File: src/rtl/osc_clk_sequencer_if.sv
// Control bundle for the oscillator clock sequencer: divider reconfiguration
// handshake and the DRAM/video hold request.
interface osc_clk_sequencer_if #(
  parameter int unsigned DIV_W = 8
);
  logic             cfg_valid;
  logic [DIV_W-1:0] cfg_cpu_div;
  logic [DIV_W-1:0] cfg_pix_div;
  logic             cfg_ready;
  logic             hold_req;
  logic             hold_ack;

  modport master (
    output cfg_valid,
    output cfg_cpu_div,
    output cfg_pix_div,
    output hold_req,
    input  cfg_ready,
    input  hold_ack
  );

  modport slave (
    input  cfg_valid,
    input  cfg_cpu_div,
    input  cfg_pix_div,
    input  hold_req,
    output cfg_ready,
    output hold_ack
  );
endinterface

File: src/rtl/osc_clk_sequencer.sv
// Startup sequencer and CPU/pixel clock-enable generator running off the on-chip
// oscillator: settle wait, system reset stretch, then divided enable strobes.
module osc_clk_sequencer #(
  parameter int unsigned SETTLE_CYCLES = 1024,
  parameter int unsigned RST_HOLD      = 16,
  parameter int unsigned DIV_W         = 8,
  parameter int unsigned CPU_DIV_INIT  = 8,
  parameter int unsigned PIX_DIV_INIT  = 3
) (
  input  logic                  clk,
  input  logic                  rst_n,
  osc_clk_sequencer_if.slave    ctrl,
  output logic                  sys_rst_n,
  output logic                  cpu_ce,
  output logic                  pix_ce,
  output logic                  seq_ready
);

  localparam int unsigned CNT_MAX = (SETTLE_CYCLES > RST_HOLD) ? SETTLE_CYCLES : RST_HOLD;
  localparam int unsigned CNT_W   = (CNT_MAX > 2) ? $clog2(CNT_MAX) : 1;

  typedef enum logic [1:0] {
    StSettle,
    StHold,
    StRun,
    StReconf
  } state_e;

  state_e             state_q, state_d;
  logic [CNT_W-1:0]   cnt_q, cnt_d;
  logic [DIV_W-1:0]   cpu_div_q, cpu_div_d;
  logic [DIV_W-1:0]   pix_div_q, pix_div_d;
  logic [DIV_W-1:0]   cpu_cnt_q, cpu_cnt_d;
  logic [DIV_W-1:0]   pix_cnt_q, pix_cnt_d;
  logic               sys_rst_n_q, sys_rst_n_d;
  logic               seq_ready_q, seq_ready_d;
  logic               cpu_ce_q, cpu_ce_d;
  logic               pix_ce_q, pix_ce_d;
  logic               cfg_ready_q, cfg_ready_d;
  logic               hold_ack_q, hold_ack_d;

  always_comb begin
    state_d     = state_q;
    cnt_d       = cnt_q;
    cpu_div_d   = cpu_div_q;
    pix_div_d   = pix_div_q;
    cpu_cnt_d   = cpu_cnt_q;
    pix_cnt_d   = pix_cnt_q;
    sys_rst_n_d = sys_rst_n_q;
    seq_ready_d = seq_ready_q;
    cpu_ce_d    = 1'b0;
    pix_ce_d    = 1'b0;
    cfg_ready_d = 1'b0;
    hold_ack_d  = 1'b0;

    unique case (state_q)
      StSettle: begin
        if (cnt_q == CNT_W'(SETTLE_CYCLES - 1)) begin
          state_d = StHold;
          cnt_d   = '0;
        end else begin
          cnt_d = cnt_q + 1'b1;
        end
      end

      StHold: begin
        if (cnt_q == CNT_W'(RST_HOLD - 1)) begin
          state_d     = StRun;
          cnt_d       = '0;
          sys_rst_n_d = 1'b1;
          seq_ready_d = 1'b1;
        end else begin
          cnt_d = cnt_q + 1'b1;
        end
      end

      StRun: begin
        hold_ack_d = ctrl.hold_req;
        // Reconfiguration wins over hold; counters restart from zero with the new dividers.
        if (ctrl.cfg_valid) begin
          state_d     = StReconf;
          cfg_ready_d = 1'b1;
          cpu_div_d   = ctrl.cfg_cpu_div;
          pix_div_d   = ctrl.cfg_pix_div;
          cpu_cnt_d   = '0;
          pix_cnt_d   = '0;
        end else begin
          pix_ce_d  = (pix_cnt_q == pix_div_q);
          pix_cnt_d = pix_ce_d ? '0 : pix_cnt_q + 1'b1;
          if (!ctrl.hold_req) begin
            cpu_ce_d  = (cpu_cnt_q == cpu_div_q);
            cpu_cnt_d = cpu_ce_d ? '0 : cpu_cnt_q + 1'b1;
          end
        end
      end

      StReconf: begin
        hold_ack_d = ctrl.hold_req;
        state_d    = StRun;
      end

      default: state_d = StSettle;
    endcase
  end

  always_ff @(posedge clk or negedge rst_n) begin
    if (!rst_n) begin
      state_q     <= StSettle;
      cnt_q       <= '0;
      cpu_div_q   <= DIV_W'(CPU_DIV_INIT);
      pix_div_q   <= DIV_W'(PIX_DIV_INIT);
      cpu_cnt_q   <= '0;
      pix_cnt_q   <= '0;
      sys_rst_n_q <= 1'b0;
      seq_ready_q <= 1'b0;
      cpu_ce_q    <= 1'b0;
      pix_ce_q    <= 1'b0;
      cfg_ready_q <= 1'b0;
      hold_ack_q  <= 1'b0;
    end else begin
      state_q     <= state_d;
      cnt_q       <= cnt_d;
      cpu_div_q   <= cpu_div_d;
      pix_div_q   <= pix_div_d;
      cpu_cnt_q   <= cpu_cnt_d;
      pix_cnt_q   <= pix_cnt_d;
      sys_rst_n_q <= sys_rst_n_d;
      seq_ready_q <= seq_ready_d;
      cpu_ce_q    <= cpu_ce_d;
      pix_ce_q    <= pix_ce_d;
      cfg_ready_q <= cfg_ready_d;
      hold_ack_q  <= hold_ack_d;
    end
  end

  assign sys_rst_n      = sys_rst_n_q;
  assign seq_ready      = seq_ready_q;
  assign cpu_ce         = cpu_ce_q;
  assign pix_ce         = pix_ce_q;
  assign ctrl.cfg_ready = cfg_ready_q;
  assign ctrl.hold_ack  = hold_ack_q;

endmodule

File: src/flat_wrapper.sv
// flat-port wrapper written by rule: the top's interface ports become plain ports
module osc_clk_sequencer_flat 
#(
  parameter int unsigned SETTLE_CYCLES = 1024,
  parameter int unsigned RST_HOLD      = 16,
  parameter int unsigned DIV_W         = 8,
  parameter int unsigned CPU_DIV_INIT  = 8,
  parameter int unsigned PIX_DIV_INIT  = 3
)
  (clk, rst_n, sys_rst_n, cpu_ce, pix_ce, seq_ready, ctrl_cfg_valid, ctrl_cfg_cpu_div, ctrl_cfg_pix_div, ctrl_hold_req, ctrl_cfg_ready, ctrl_hold_ack);
  osc_clk_sequencer_if #(.DIV_W(DIV_W)) ctrl_i ();
  input  logic clk;
  input  logic rst_n;
  output logic sys_rst_n;
  output logic cpu_ce;
  output logic pix_ce;
  output logic seq_ready;
  input wire logic [$bits(ctrl_i.cfg_valid)-1:0] ctrl_cfg_valid;
  input wire logic [$bits(ctrl_i.cfg_cpu_div)-1:0] ctrl_cfg_cpu_div;
  input wire logic [$bits(ctrl_i.cfg_pix_div)-1:0] ctrl_cfg_pix_div;
  input wire logic [$bits(ctrl_i.hold_req)-1:0] ctrl_hold_req;
  output wire logic [$bits(ctrl_i.cfg_ready)-1:0] ctrl_cfg_ready;
  output wire logic [$bits(ctrl_i.hold_ack)-1:0] ctrl_hold_ack;
  assign ctrl_i.cfg_valid = ctrl_cfg_valid;
  assign ctrl_i.cfg_cpu_div = ctrl_cfg_cpu_div;
  assign ctrl_i.cfg_pix_div = ctrl_cfg_pix_div;
  assign ctrl_i.hold_req = ctrl_hold_req;
  assign ctrl_cfg_ready = ctrl_i.cfg_ready;
  assign ctrl_hold_ack = ctrl_i.hold_ack;
  osc_clk_sequencer #(.SETTLE_CYCLES(SETTLE_CYCLES), .RST_HOLD(RST_HOLD), .DIV_W(DIV_W), .CPU_DIV_INIT(CPU_DIV_INIT), .PIX_DIV_INIT(PIX_DIV_INIT)) u_core (.clk(clk), .rst_n(rst_n), .ctrl(ctrl_i), .sys_rst_n(sys_rst_n), .cpu_ce(cpu_ce), .pix_ce(pix_ce), .seq_ready(seq_ready));
endmodule
File: config.mk
export PLATFORM = ihp-sg13g2
export DESIGN_NAME = osc_clk_sequencer_flat
export DESIGN_NICKNAME = d
export VERILOG_FILES = /design/src/rtl/osc_clk_sequencer_if.sv /design/src/rtl/osc_clk_sequencer.sv /design/src/flat_wrapper.sv
export SDC_FILE = /design/constraint.sdc
export NUM_CORES = 1
export LEC_CHECK = 0
export BUFFER_PORTS_ARGS = -buffer_cell sg13g2_buf_4
export CORE_UTILIZATION = 60
export DETAILED_ROUTE_END_ITERATION = 10
export PLACE_DENSITY = 0.94
export SYNTH_ARGS = -nofsm -noshare
export SYNTH_HDL_FRONTEND = slang
export SYNTH_SLANG_ARGS = --single-unit
export TNS_END_PERCENT = 5
File: constraint.sdc
create_clock -name clk -period 3.5 [get_ports clk]
set_clock_uncertainty 0.2 [all_clocks]
set_input_delay 0.35 -clock clk [delete_from_list [all_inputs] [get_ports clk]]
set_output_delay 0.35 -clock clk [all_outputs]
set_load 0.03 [all_outputs]
# Word-level counts from Yosys, hierarchy flattened
# Index checks and enable logic that the tools add are counted.
# totals
ff_bits,49
input_bits,20
out_inout_bits,6
elab_cells,52
# op_classes
n_addsub,3
eq_ne,11
mux,20
reduce_logical,7
# ops
cell,n
two-way mux 8 bit,5
two-way mux 10 bit,2
case mux 10 bit (2 select lines),1
"adder 8 x 1 -> 8 bit, second input constant",2
equality test 8 bit,2
"adder 10 x 1 -> 10 bit, second input constant",1
"equality test 10 bit, second input constant",1
"equality test 10 x 4 -> 1 bit, second input constant",1
two-way mux 1 bit,8
case mux 2 bit (4 select lines),1
two-way mux 2 bit,3
AND reduction 2 bit,3
"equality test 2 bit, second input constant",2
"inequality test 2 x 1 -> 1 bit, second input constant",2
"inequality test 2 bit, second input constant",2
AND reduction 3 bit,1
"equality test 2 x 1 -> 1 bit, second input constant",1
zero test 2 bit,1
nonzero test 2 bit,1
OR reduction 2 bit,1

# Logic depth before layout (Yosys ltp)
# Gate-level depths: netlist (run 1).
# logic_depth
depth_word,4
depth_mapped,7
ltp_nobuf,5

# Least setup slack after synthesis (run 1)
# OpenSTA, ideal clock, no wires.
# synth_timing
path_kind,input to register
from,input ctrl_cfg_valid
to,register u_core.cpu_cnt_q[5]
setup_time_ps,138
arrival_ps,912
required_ps,3162
setup_slack_ps,2250
stages,5
path_buffers,1
cell_sequence,buf_4 nor2b_1 nor4_2 nand3b_1 a221oi_1
# synth_via
elab_chain_len,2
# synth_lines
element,line_no,text
from (decl),flat_wrapper.sv:18,input wire logic [$bits(ctrl_i.cfg_valid)-1:0] ctrl_cfg_valid;
inequality test 2 bit (no source line),--,
AND reduction 2 bit (no source line),--,
to (signal assigned),osc_clk_sequencer.sv:125,cpu_cnt_q <= cpu_cnt_d;
to (decl),osc_clk_sequencer.sv:33,"logic [DIV_W-1:0] cpu_cnt_q, cpu_cnt_d;"
# Parallel ways exist; a longest one is shown, timed or not.
# A chain may end at the register's enable or synchronous reset.

# Worst setup path after layout (run 1)
# layout_timing
from,register u_core.state_q[1]
to,register u_core.cpu_div_q[5]
# layout_via
elab_chain_len,2
# layout_lines
element,line_no,text
from (decl),osc_clk_sequencer.sv:29,"state_e state_q, state_d;"
from (signal assigned),osc_clk_sequencer.sv:108,state_q <= StSettle;
from (signal assigned),osc_clk_sequencer.sv:121,state_q <= state_d;
equality test 2 bit,osc_clk_sequencer.sv:56,unique case (state_q)
AND reduction 2 bit (no source line),--,
to (signal assigned),osc_clk_sequencer.sv:110,cpu_div_q <= DIV_W'(CPU_DIV_INIT);
to (signal assigned),osc_clk_sequencer.sv:123,cpu_div_q <= cpu_div_d;
to (decl),osc_clk_sequencer.sv:31,"logic [DIV_W-1:0] cpu_div_q, cpu_div_d;"
# No other way between the ends.

==> results of run 1 <==
[metal layers]
metal | up-vias | GRT usage | part of all wire
Metal5 | - | 0 | 0
Metal1 | 865 | - | -
Metal2 | 762 | 0.183 | 0.54
Metal4 | 0 | 0 | 0.027
Metal3 | 37 | 0.105 | 0.44
[state kept, by name, summed over array words and instances (netlist names)]
register,count
u_core.cpu_ce,1
u_core.pix_div_q,8
u_core.pix_cnt_q,8
u_core.cpu_div_q,8
u_core.state_q,2
u_core.sys_rst_n,1
u_core.cpu_cnt_q,8
u_core.ctrl.cfg_ready,1
u_core.cnt_q,10
u_core.ctrl.hold_ack,1
u_core.pix_ce,1
[area by class of cell]
class / count / area [sq um]
multi-input cells: 147 / 1710
fillers: 281 / 1890
flip-flops and latches: 49 / 2400
repair buffers: 39 / 464
inverters: 6 / 32.7
clock inverters: 7 / 38.1
clock buffers: 9 / 131
[logic make-up (layout without fill, tap and decap cells)]
family | Yosys count | count (layout)
and+or+nand+nor | 73 | 73
DFF | 49 | 49
xor gates and xnor gates | 36 | 36
AOI/OAI and AO/OA | 25 | 25
buffers and inverters | 15 | 61
muxes | 13 | 13
[cells in the mapped netlist, drive strengths merged (7+ instances only)]
cell type  instances  area (sq um)
a21oi              9          81.6
xnor2             28           406
mux2              13           236
o21ai             14           127
nand2             15           112
dfrbpq            49          2400
buf                9           116
nand4             11           120
nor3              12           109
xor2               8           116
nor4               7           109
[worst max-delay path by stage]
stage	depth (start not counted)	slack (ns)	startpoint	end
4_1_cts	6	1.89	u_core.state_q[1]$_DFFE_PN0P_	u_core.cpu_div_q[5]$_DFFE_PN0P_
2_1_floorplan	5	2.25	ctrl_cfg_valid	u_core.cpu_cnt_q[5]$_DFFE_PN0P_
3_3_place_gp	6	2.01	u_core.state_q[1]$_DFFE_PN0P_	u_core.cpu_div_q[0]$_DFFE_PN0P_
5_1_grt	6	1.75	u_core.state_q[1]$_DFFE_PN0P_	u_core.cpu_div_q[5]$_DFFE_PN0P_
3_5_place_dp	6	1.91	u_core.state_q[1]$_DFFE_PN0P_	u_core.cpu_div_q[5]$_DFFE_PN0P_
6_report	6	1.88	u_core.state_q[1]$_DFFE_PN0P_	u_core.cpu_div_q[5]$_DFFE_PN0P_
[through the flow]
stage	util	setup slack, ns	power [mW]	instance area [sq um]
floorplan	-	2.25	0.875	4260
global placement	0.692	2.01	0.905	4610
detailed placement	0.692	1.91	0.909	4610
CTS	0.717	1.89	1.13	4780
global route	0.717	1.75	1.16	4780
finish	0.717	1.88	1.13	4780
[power groups by stage]
stage	clock (mW)	combinational, mW	sequential (mW)
after global placement	0	0.0823	0.823
after floorplan	0	0.0565	0.818
after detailed placement	0	0.0853	0.824
final	0.226	0.0862	0.814
after CTS	0.230	0.0864	0.814
after global routing	0.252	0.0943	0.817
==> reports/results.ini, run 1 <==
[setup_path]
path_class=reg -> reg
required_ns=3.41
worstPathArrival_ns=1.53
reg2reg_depth=6
critPathMostFrequentCell=buf_1
r2r_start=u_core.state_q[1]$_DFFE_PN0P_
path_cells=nor2b_1 > nand2_2 > inv_1 > buf_1 > buf_1 > mux2_1
startpoint_type=register
reg2reg_to=u_core.cpu_div_q[5]$_DFFE_PN0P_
cp-end-kind=register
slowest_delay_ns=0.24
cp_num_buf_inv=3
critical_path.top_delay_family=buffers and inverters
r2r_slack_ns=1.88
cpMaxStageDelayCell=nor2b_1
cp_max_fo=8

[routing]
routedWlPerCell_um=25.5
drtIter0Drc=73
dr_wl_metal4_um=176
dr.pass1.iters=4
wl_metal2_um=3520
drc=0
detail-route-antenna-nets=0
routed_via_density=6.47
metal3_length_um=2860
vias=1664
wl_um=6550

[synth]
syn_area_per_cell_sq_um=20.2
synth-compound-area-share=0.0557
ys_warn_count=1
synth.area.mux_share=0.0553
synth-main-ff-cell=dfrbpq_1
syn_nets=231
synth_area_sq_mm=0.00426
yosys.area_share.simple=0.169
yosysSeqAreaShare=0.563
synth_xor_xnor_area_share=0.123
netlist_instances=211
ys_ff_latch=49
synth_comb_area_leader=simple AND/OR/NAND/NOR gates
yosysUniqueCellTypes=27

[die]
fp.dieW_um=119
taps=0
die_area_sq_mm=0.0142
boundaryPins=26
start_util=0.639
fp-row-count=21
coreArea_sq_mm=0.00667
die_height_um=119

[placed_design]
dp.cells=241
dp_hpwl_um=5010
gp_congestion=0.476
portBuffers=25

[cts]
cts.sink_count=49
clkTransAtPathRegs_ns=0.05
cts-root-buf=buf_4
cts_resized=0
numCtsBuffers=9
cts_tree=built
post-cts-setup-buffers=0
hold_buffers=0
clkLatencyLatePin_ns=0.23
clk_path_buf_depth=2
cts_max_level=3

[grt]
first_global_vias=1683
grtUsageTotal=0.0698
grt_max_degree=9
grt_pass1_wl_um=10900
grt_overflow_total=0
antenna_found_initial=0

[pwr]
p_seq_frac=0.723
power.clock.fraction=0.201
leakage_nw=149
power_density_mw_per_mm2=236
switching_share=0.166
p_sw_mw=0.187
power.internal_mw=0.940
p_comb_frac=0.077
ir_drop_v=0.00220

[timing]
slew_headroom=0.822
drv_fanout=0
finalCriticalPeriod_ns=1.62
fin_crit_sh=0.463
fmax_mhz=617
fin_setup_tns_ns=0
tightest_slew_ns=0.445
whs_ns=0.0680
hold_violations=0
setup_viol=0
drv_slew=0
rsz0062_at_grt=no

[final_layout]
nets=272
diodes=0
drive_gt1_frac=0.148
most-common-layout-cells=49 x dfrbpq_1, 34 x buf_4, 28 x xnor2_1
areaGrowthSynthToFinish_pct=12.1
layout_commonest_cell=dfrbpq_1
stdcell_count=257

[min_path]
hold_start=ctrl_cfg_cpu_div[3]
hold_path_class=in -> reg
whs_path_depth=2
worstHoldEndpoint=u_core.cpu_div_q[3]$_DFFE_PN1P_

[status]
status=finished, final reports clean

[job]
cap_violations=0

No activity file was read; power rests on OpenSTA's default activity.
==> run 2: changes to the inputs <==
--- a/config.mk
+++ b/config.mk
@@ -5,10 +5,11 @@
 export SDC_FILE = /design/constraint.sdc
 export NUM_CORES = 1
 export LEC_CHECK = 0
+export ABC_AREA = 1
 export BUFFER_PORTS_ARGS = -buffer_cell sg13g2_buf_4
-export CORE_UTILIZATION = 60
+export CORE_UTILIZATION = 57
 export DETAILED_ROUTE_END_ITERATION = 10
-export PLACE_DENSITY = 0.94
+export PLACE_DENSITY = 0.9
 export SYNTH_ARGS = -nofsm -noshare
 export SYNTH_HDL_FRONTEND = slang
 export SYNTH_SLANG_ARGS = --single-unit
==> constraint.sdc (replaced) <==
create_clock -name clk -period 1.6 [get_ports clk]
set_clock_uncertainty 0.2 [all_clocks]
set_input_delay 0.16 -clock clk [delete_from_list [all_inputs] [get_ports clk]]
set_output_delay 0.16 -clock clk [all_outputs]
set_load 0.03 [all_outputs]
==> run 2 against run 1 <==
Net effect: final area grew 5.2%; clock power up 120%; setup slack lost 1.8 ns; synthesized cell count increased by 8.1%; sequential share of layout area shrank 2.5 points; fmax is 9.7% higher; critical path depth rose by 1; combinational power rose to 3.0 times the previous value; core utilization decreased by 0.084 points; critical path type unchanged; largest cell class unchanged.
==> reports/results.ini, run 2 <==
[die]
die_area_sq_mm=0.0144  ; was 0.0142 sq mm
start_util=0.589  ; was 0.639
fp-row-count=22  ; was 21
die_height_um=120  ; was 119 um
coreArea_sq_mm=0.00703  ; was 0.00667 sq mm
fp.dieW_um=120  ; was 119 um
taps=0  ; unchanged
boundaryPins=26  ; unchanged

[placed_design]
placed_cell_area_sq_mm=0.00455  ; was 0.00461 sq mm
portBuffers=25  ; unchanged
gp_congestion=0.476  ; about the same
dp_hpwl_um=5040  ; was 5010 um
pre_cts_slack_ns=0.171  ; was 1.91 ns

[cts]
cts_max_level=3  ; unchanged
cts_tree=built  ; unchanged
numCtsBuffers=9  ; unchanged
cts.sink_count=49  ; unchanged
clk_path_buf_depth=2  ; unchanged
clkLatencyLatePin_ns=0.23  ; about the same
clkTransAtPathRegs_ns=0.05  ; about the same
cts-root-buf=buf_4  ; unchanged

[job]
cap_violations=0  ; unchanged

[timing]
fin_setup_tns_ns=0  ; unchanged
slew_headroom=0.880  ; was 0.822
fmax_mhz=677  ; was 617 MHz
drv_fanout=0  ; unchanged
layout_setup_ws_ns=0.122  ; was 1.88 ns
drv_slew=0  ; unchanged
setup_viol=0  ; unchanged
hold_violations=0  ; unchanged
tightest_slew_ns=0.301  ; was 0.445 ns
rsz0062_at_grt=no  ; unchanged
fin_crit_sh=0.924  ; was 0.463
finalCriticalPeriod_ns=1.48  ; was 1.62 ns

[pwr]
ir_drop_v=0.00466  ; was 0.00220 V
p_comb_frac=0.100  ; was 0.077
power.clock.fraction=0.193  ; was 0.201
switching_share=0.176  ; was 0.166
p_seq_frac=0.708  ; was 0.723
p_sw_mw=0.451  ; was 0.187 mW
power_density_mw_per_mm2=510  ; was 236 mW/mm^2
power.internal_mw=2.11  ; was 0.940 mW
leakage_nw=158  ; was 149 nW

[grt]
grt_max_degree=9  ; unchanged
grt_pass1_wl_um=11500  ; was 10900 um
first_global_vias=1739  ; was 1683
antenna_found_initial=0  ; unchanged
grt_overflow_total=0  ; unchanged
grtUsageTotal=0.0744  ; was 0.0698

[routing]
drc=0  ; unchanged
dr.pass1.iters=4  ; unchanged
dr_wl_metal4_um=339  ; was 176 um
metal3_length_um=2740  ; was 2860 um
vias=1782  ; was 1664
detail-route-antenna-nets=0  ; unchanged
drtIter0Drc=133  ; was 73
wl_metal2_um=4230  ; was 3520 um
routed_via_density=6.04  ; was 6.47
routedWlPerCell_um=24.8  ; was 25.5 um
wl_um=7300  ; was 6550 um

[setup_path]
startpoint_type=register  ; unchanged
cp_max_fo=7  ; was 8
path_class=reg -> reg  ; unchanged
required_ns=1.51  ; was 3.41 ns
cp-end-kind=register  ; unchanged
worstPathArrival_ns=1.39  ; was 1.53 ns

[status]
status=finished, final reports clean  ; unchanged

[synth]
synth-main-ff-cell=dfrbpq_1  ; unchanged
ys_ff_latch=49  ; unchanged
ys_warn_count=1  ; unchanged
netlist_instances=228  ; was 211
yosysTopAreaCellShare=0.580  ; was 0.563
yosysMostFrequentCell=dfrbpq_1  ; unchanged
synthTopCellsByArea=dfrbpq_1 58%, xnor2_1 6.7%, mux2_1 5.3%  ; was dfrbpq_1 56%, xnor2_1 9.5%, mux2_1 5.5%
syn_area_per_cell_sq_um=18.1  ; was 20.2 sq um
synth_top_cells_by_count=49 x dfrbpq_1, 28 x nand2_1, 26 x nor2_1  ; was 49 x dfrbpq_1, 28 x xnor2_1, 14 x nand2_1, 14 x o21ai_1, 13 x mux2_1
yosysUniqueCellTypes=25  ; was 27
yosysSeqAreaShare=0.580  ; was 0.563
synth_top_area_cell=dfrbpq_1  ; unchanged
syn_nets=248  ; was 231
synth_area_sq_mm=0.00414  ; was 0.00426 sq mm

[final_layout]
layout_commonest_cell=dfrbpq_1  ; unchanged
areaGrowthSynthToFinish_pct=21.6  ; was 12.1%
nets=310  ; was 272
most-common-layout-cells=49 x dfrbpq_1, 34 x buf_4, 28 x nand2_1  ; was 49 x dfrbpq_1, 34 x buf_4, 28 x xnor2_1
diodes=0  ; unchanged
drive_gt1_frac=0.159  ; was 0.148
fin_util=0.716  ; was 0.717
largest_reg_flops=10  ; unchanged
largest_register=u_core.cnt_q  ; unchanged
final_area_sq_mm=0.00503  ; was 0.00478 sq mm

[min_path]
hold_path_class=reg -> reg  ; was in -> reg

==> run 2: area by class of cell <==
cell class / instances / area [sq um]
Fill cell: 308 / 1990
Multi-Input combinational cell: 154 / 1580
Clock inverter: 7 / 38.1
Clock buffer: 9 / 131
Timing Repair Buffer: 54 / 749
Sequential cell: 49 / 2400
Inverter: 22 / 129
==> run 2: worst max-delay path, stage by stage (launching register included) <==
cell and delay (ns):
dfrbpq_1 0.28, nand2_2 0.20, inv_4 0.06, o21ai_1 0.15
nor3_2 0.16, nand2_2 0.11, nor3_1 0.14, nor3_2 0.07
==> run 2: logic make-up after synthesis <==
kind of cell / count (synthesis) / share of synthesized area
XOR/XNOR: 25 / 0.0877
AO/OA/AOI/OAI: 16 / 0.0351
buffers and inverters: 25 / 0.0368
AND/OR/NAND/NOR: 101 / 0.207
flip-flops: 49 / 0.580
multiplexers: 12 / 0.0526
==> run 2: through the flow <==
| stage | total power [mW] | std cells | hold slack (ns) |
|---|---|---|---|
| 2_1_floorplan | 1.96 | 228 | 0.0198 |
| 3_3_place_gp | 2.04 | 260 | 0.0725 |
| 3_5_place_dp | 2.05 | 260 | 0.0729 |
| 4_1_cts | 2.56 | 295 | 0.0872 |
| 5_1_grt | 2.65 | 295 | 0.0949 |
| 6_report | 2.56 | 295 | 0.0855 |
==> run 2: final timing paths <==
path	from	to	slack [ns]	cells past startpoint
max in group asynchronous	rst_n	u_core.cpu_div_q[5]$_DFFE_PN0P_	0.61	3
setup reg to reg	u_core.state_q[1]$_DFFE_PN0P_	u_core.cpu_cnt_q[4]$_DFFE_PN0P_	0.12	7
hold / removal	u_core.cnt_q[2]$_DFFE_PN0P_	u_core.cnt_q[2]$_DFFE_PN0P_	0.09	1
setup / recovery	u_core.state_q[1]$_DFFE_PN0P_	u_core.cpu_cnt_q[4]$_DFFE_PN0P_	0.12	7
hold reg to reg	u_core.cnt_q[2]$_DFFE_PN0P_	u_core.cnt_q[2]$_DFFE_PN0P_	0.09	1
min in group asynchronous	rst_n	u_core.cpu_cnt_q[1]$_DFFE_PN0P_	0.31	2
==> run 2: power by group through the flow <==
stage	Clock, mW	Sequential (mW)	Combinational [mW]
2_1_floorplan	0	1.82	0.138
3_3_place_gp	0	1.83	0.209
6_report	0.495	1.81	0.255
3_5_place_dp	0	1.83	0.218
5_1_grt	0.551	1.82	0.279
4_1_cts	0.500	1.81	0.249
==> run 2: layer usage <==
layer,track usage,share of wire,up-vias
Metal2,0.209,0.58,807
Metal1,-,-,906
Metal5,0,0,-
Metal3,0.101,0.37,69
Metal4,0.00166,0.046,0
==> run 2: what timing repair did <==
action,in CTS,in global routing
gates resized for setup,0,0
endpoints found under the hold margin,22,0
hold buffers,19,0
setup buffers,0,0
==> run 3: changes to the inputs <==
--- a/config.mk
+++ b/config.mk
@@ -7,9 +7,9 @@
 export LEC_CHECK = 0
 export ABC_AREA = 1
 export BUFFER_PORTS_ARGS = -buffer_cell sg13g2_buf_4
-export CORE_UTILIZATION = 57
+export CORE_UTILIZATION = 60
 export DETAILED_ROUTE_END_ITERATION = 10
-export PLACE_DENSITY = 0.9
+export PLACE_DENSITY = 0.94
 export SYNTH_ARGS = -nofsm -noshare
 export SYNTH_HDL_FRONTEND = slang
 export SYNTH_SLANG_ARGS = --single-unit
==> constraint.sdc (replaced) <==
create_clock -name clk -period 1.7 [get_ports clk]
set_clock_uncertainty 0.2 [all_clocks]
set_input_delay 0.17 -clock clk [delete_from_list [all_inputs] [get_ports clk]]
set_output_delay 0.17 -clock clk [all_outputs]
set_load 0.03 [all_outputs]
==> run 3 against run 2 <==
Net effect: register-to-register slack better by 0.07 ns; flip-flop and latch count unchanged; first-iteration DRC count down 18%; global-route usage down 0.22 points; wire length down 9.6%; power down 6.4%; core utilization up 5.7 points; via count down 3.0%; sequential power down 6%; final cell count up 1.4%; critical endpoint is now u_core.pix_div_q[2]$_DFFE_PN0P_; largest power group unchanged; highest routed layer unchanged.
==> reports/results.ini, run 3 (synthesis gave the netlist of run 2 again) <==
[status]
status=finished, final reports clean  ; unchanged

[timing]
fin_crit_sh=0.884  ; was 0.924
setup_viol=0  ; unchanged
whs_ns=0.0942  ; was 0.0855 ns
finalCriticalPeriod_ns=1.50  ; was 1.48 ns
drv_slew=0  ; unchanged
fmax_mhz=665  ; was 677 MHz
hold_violations=0  ; unchanged
slew_headroom=0.891  ; was 0.880
rsz0062_at_grt=no  ; unchanged
fin_setup_tns_ns=0  ; unchanged
drv_fanout=0  ; unchanged
tightest_slew_ns=0.274  ; was 0.301 ns

[routing]
drc=0  ; unchanged
detail-route-antenna-nets=0  ; unchanged
dr_wl_metal4_um=285  ; was 339 um
routed_via_density=5.78  ; was 6.04
dr.pass1.iters=4  ; unchanged
wl_um=6600  ; was 7300 um
routedWlPerCell_um=22.1  ; was 24.8 um
wl_metal2_um=3700  ; was 4230 um
drtIter0Drc=109  ; was 133
vias=1728  ; was 1782
metal3_length_um=2620  ; was 2740 um

[placed_design]
portBuffers=25  ; unchanged
dp_hpwl_um=4740  ; was 5040 um
gp_congestion=0.473  ; was 0.476
dp.cells=263  ; was 260

[die]
fp-row-count=21  ; was 22
die_area_sq_mm=0.0139  ; was 0.0144 sq mm
fp.dieW_um=118  ; was 120 um
start_util=0.631  ; was 0.589
boundaryPins=26  ; unchanged
taps=0  ; unchanged
coreArea_sq_mm=0.00655  ; was 0.00703 sq mm
die_height_um=118  ; was 120 um

[pwr]
power_density_mw_per_mm2=474  ; was 510 mW/mm^2
ir_drop_v=0.00502  ; was 0.00466 V
leakage_nw=134  ; was 158 nW
power.total_mw=2.40  ; was 2.56 mW

[final_layout]
largest_register=u_core.cnt_q  ; unchanged
diodes=0  ; unchanged
areaGrowthSynthToFinish_pct=22.5  ; was 21.6%
fin_util=0.773  ; was 0.716
most-common-layout-cells=49 x dfrbpq_1, 34 x buf_4, 28 x nand2_1  ; unchanged
layout_commonest_cell=dfrbpq_1  ; unchanged
stdcell_count=299  ; was 295
nets=314  ; was 310
drive_gt1_frac=0.154  ; was 0.159
largest_reg_flops=10  ; unchanged

[cts]
cts.sink_count=49  ; unchanged
numCtsBuffers=9  ; unchanged
clkTransAtPathRegs_ns=0.05  ; about the same
cts_resized=0  ; unchanged
cts_tree=built  ; unchanged
cts-root-buf=buf_4  ; unchanged
clkLatencyLatePin_ns=0.23  ; about the same
cts_max_level=3  ; unchanged
clk_path_buf_depth=2  ; unchanged

[setup_path]
path_class=reg -> reg  ; unchanged
startpoint_type=register  ; unchanged
required_ns=1.60  ; was 1.51 ns
cp-end-kind=register  ; unchanged
cp_max_fo=7  ; unchanged
worstPathArrival_ns=1.40  ; was 1.39 ns

[grt]
grtUsageTotal=0.0721  ; was 0.0744
grt_max_degree=9  ; unchanged
grt_overflow_total=0  ; unchanged
grt_pass1_wl_um=11100  ; was 11500 um
antenna_found_initial=0  ; unchanged
first_global_vias=1795  ; was 1739

[job]
cap_violations=0  ; unchanged

[min_path]
hold_path_class=reg -> reg  ; unchanged

## run 3: cell types whose count changed in the layout (fill, tap and decap cells not counted)
cell / change
buf_2: -1
buf_1: +4
dlygate4sd3_1: +1
## run 3: worst max-delay path, cell delays in order (launching register included)
cell	delay, ns
dfrbpq_1	0.28
nand2_2	0.19
nor2_2	0.19
buf_1	0.21
buf_1	0.17
nand2_1	0.08
o21ai_1	0.05
## run 3: final cells by class
class                      instances  area [sq um]
clock inverter                     7          38.1
sequential                        49          2400
fill                             246          1490
clock buffer                       9           131
inverter                          22           129
timing repair buffer              58           786
multi-input combinational        154          1580
## run 3: power by group
| group | switching [mW] | internal (mW) |
|---|---|---|
| logic | 0.102 | 0.131 |
| clock network | 0.252 | 0.207 |
| registers | 0.0552 | 1.65 |
| total | 0.409 | 1.99 |
## run 3: final timing paths
path / startpoint / endpoint / slack, ns / depth (start not counted)
setup / recovery: u_core.state_q[1]$_DFFE_PN0P_ / u_core.pix_div_q[2]$_DFFE_PN0P_ / 0.20 / 6
hold / removal: u_core.cnt_q[2]$_DFFE_PN0P_ / u_core.cnt_q[2]$_DFFE_PN0P_ / 0.09 / 1
setup reg to reg: u_core.state_q[1]$_DFFE_PN0P_ / u_core.pix_div_q[2]$_DFFE_PN0P_ / 0.20 / 6
hold reg to reg: u_core.cnt_q[2]$_DFFE_PN0P_ / u_core.cnt_q[2]$_DFFE_PN0P_ / 0.09 / 1
max in group asynchronous: rst_n / u_core.cpu_cnt_q[3]$_DFFE_PN0P_ / 0.49 / 4
min in group asynchronous: rst_n / u_core.pix_div_q[6]$_DFFE_PN0P_ / 0.31 / 2
## run 3: timing repair
item,CTS,global route
hold buffers,20,0
setup buffers,0,0
hold endpoints to repair,25,0
## run 3: stage by stage
stage | cell area [sq um] | setup WS [ns]
after floorplan | 4140 | 0.464
after global placement | 4570 | 0.351
after detailed placement | 4570 | 0.245
after CTS | 5070 | 0.228
after global routing | 5070 | 0.0818
final | 5070 | 0.197
## run 3: routing by layer
metal | up-vias | part of all wire | track usage
Metal5 | - | 0 | 0
Metal4 | 0 | 0.043 | 0
Metal3 | 45 | 0.40 | 0.103
Metal2 | 765 | 0.56 | 0.197
Metal1 | 918 | - | -
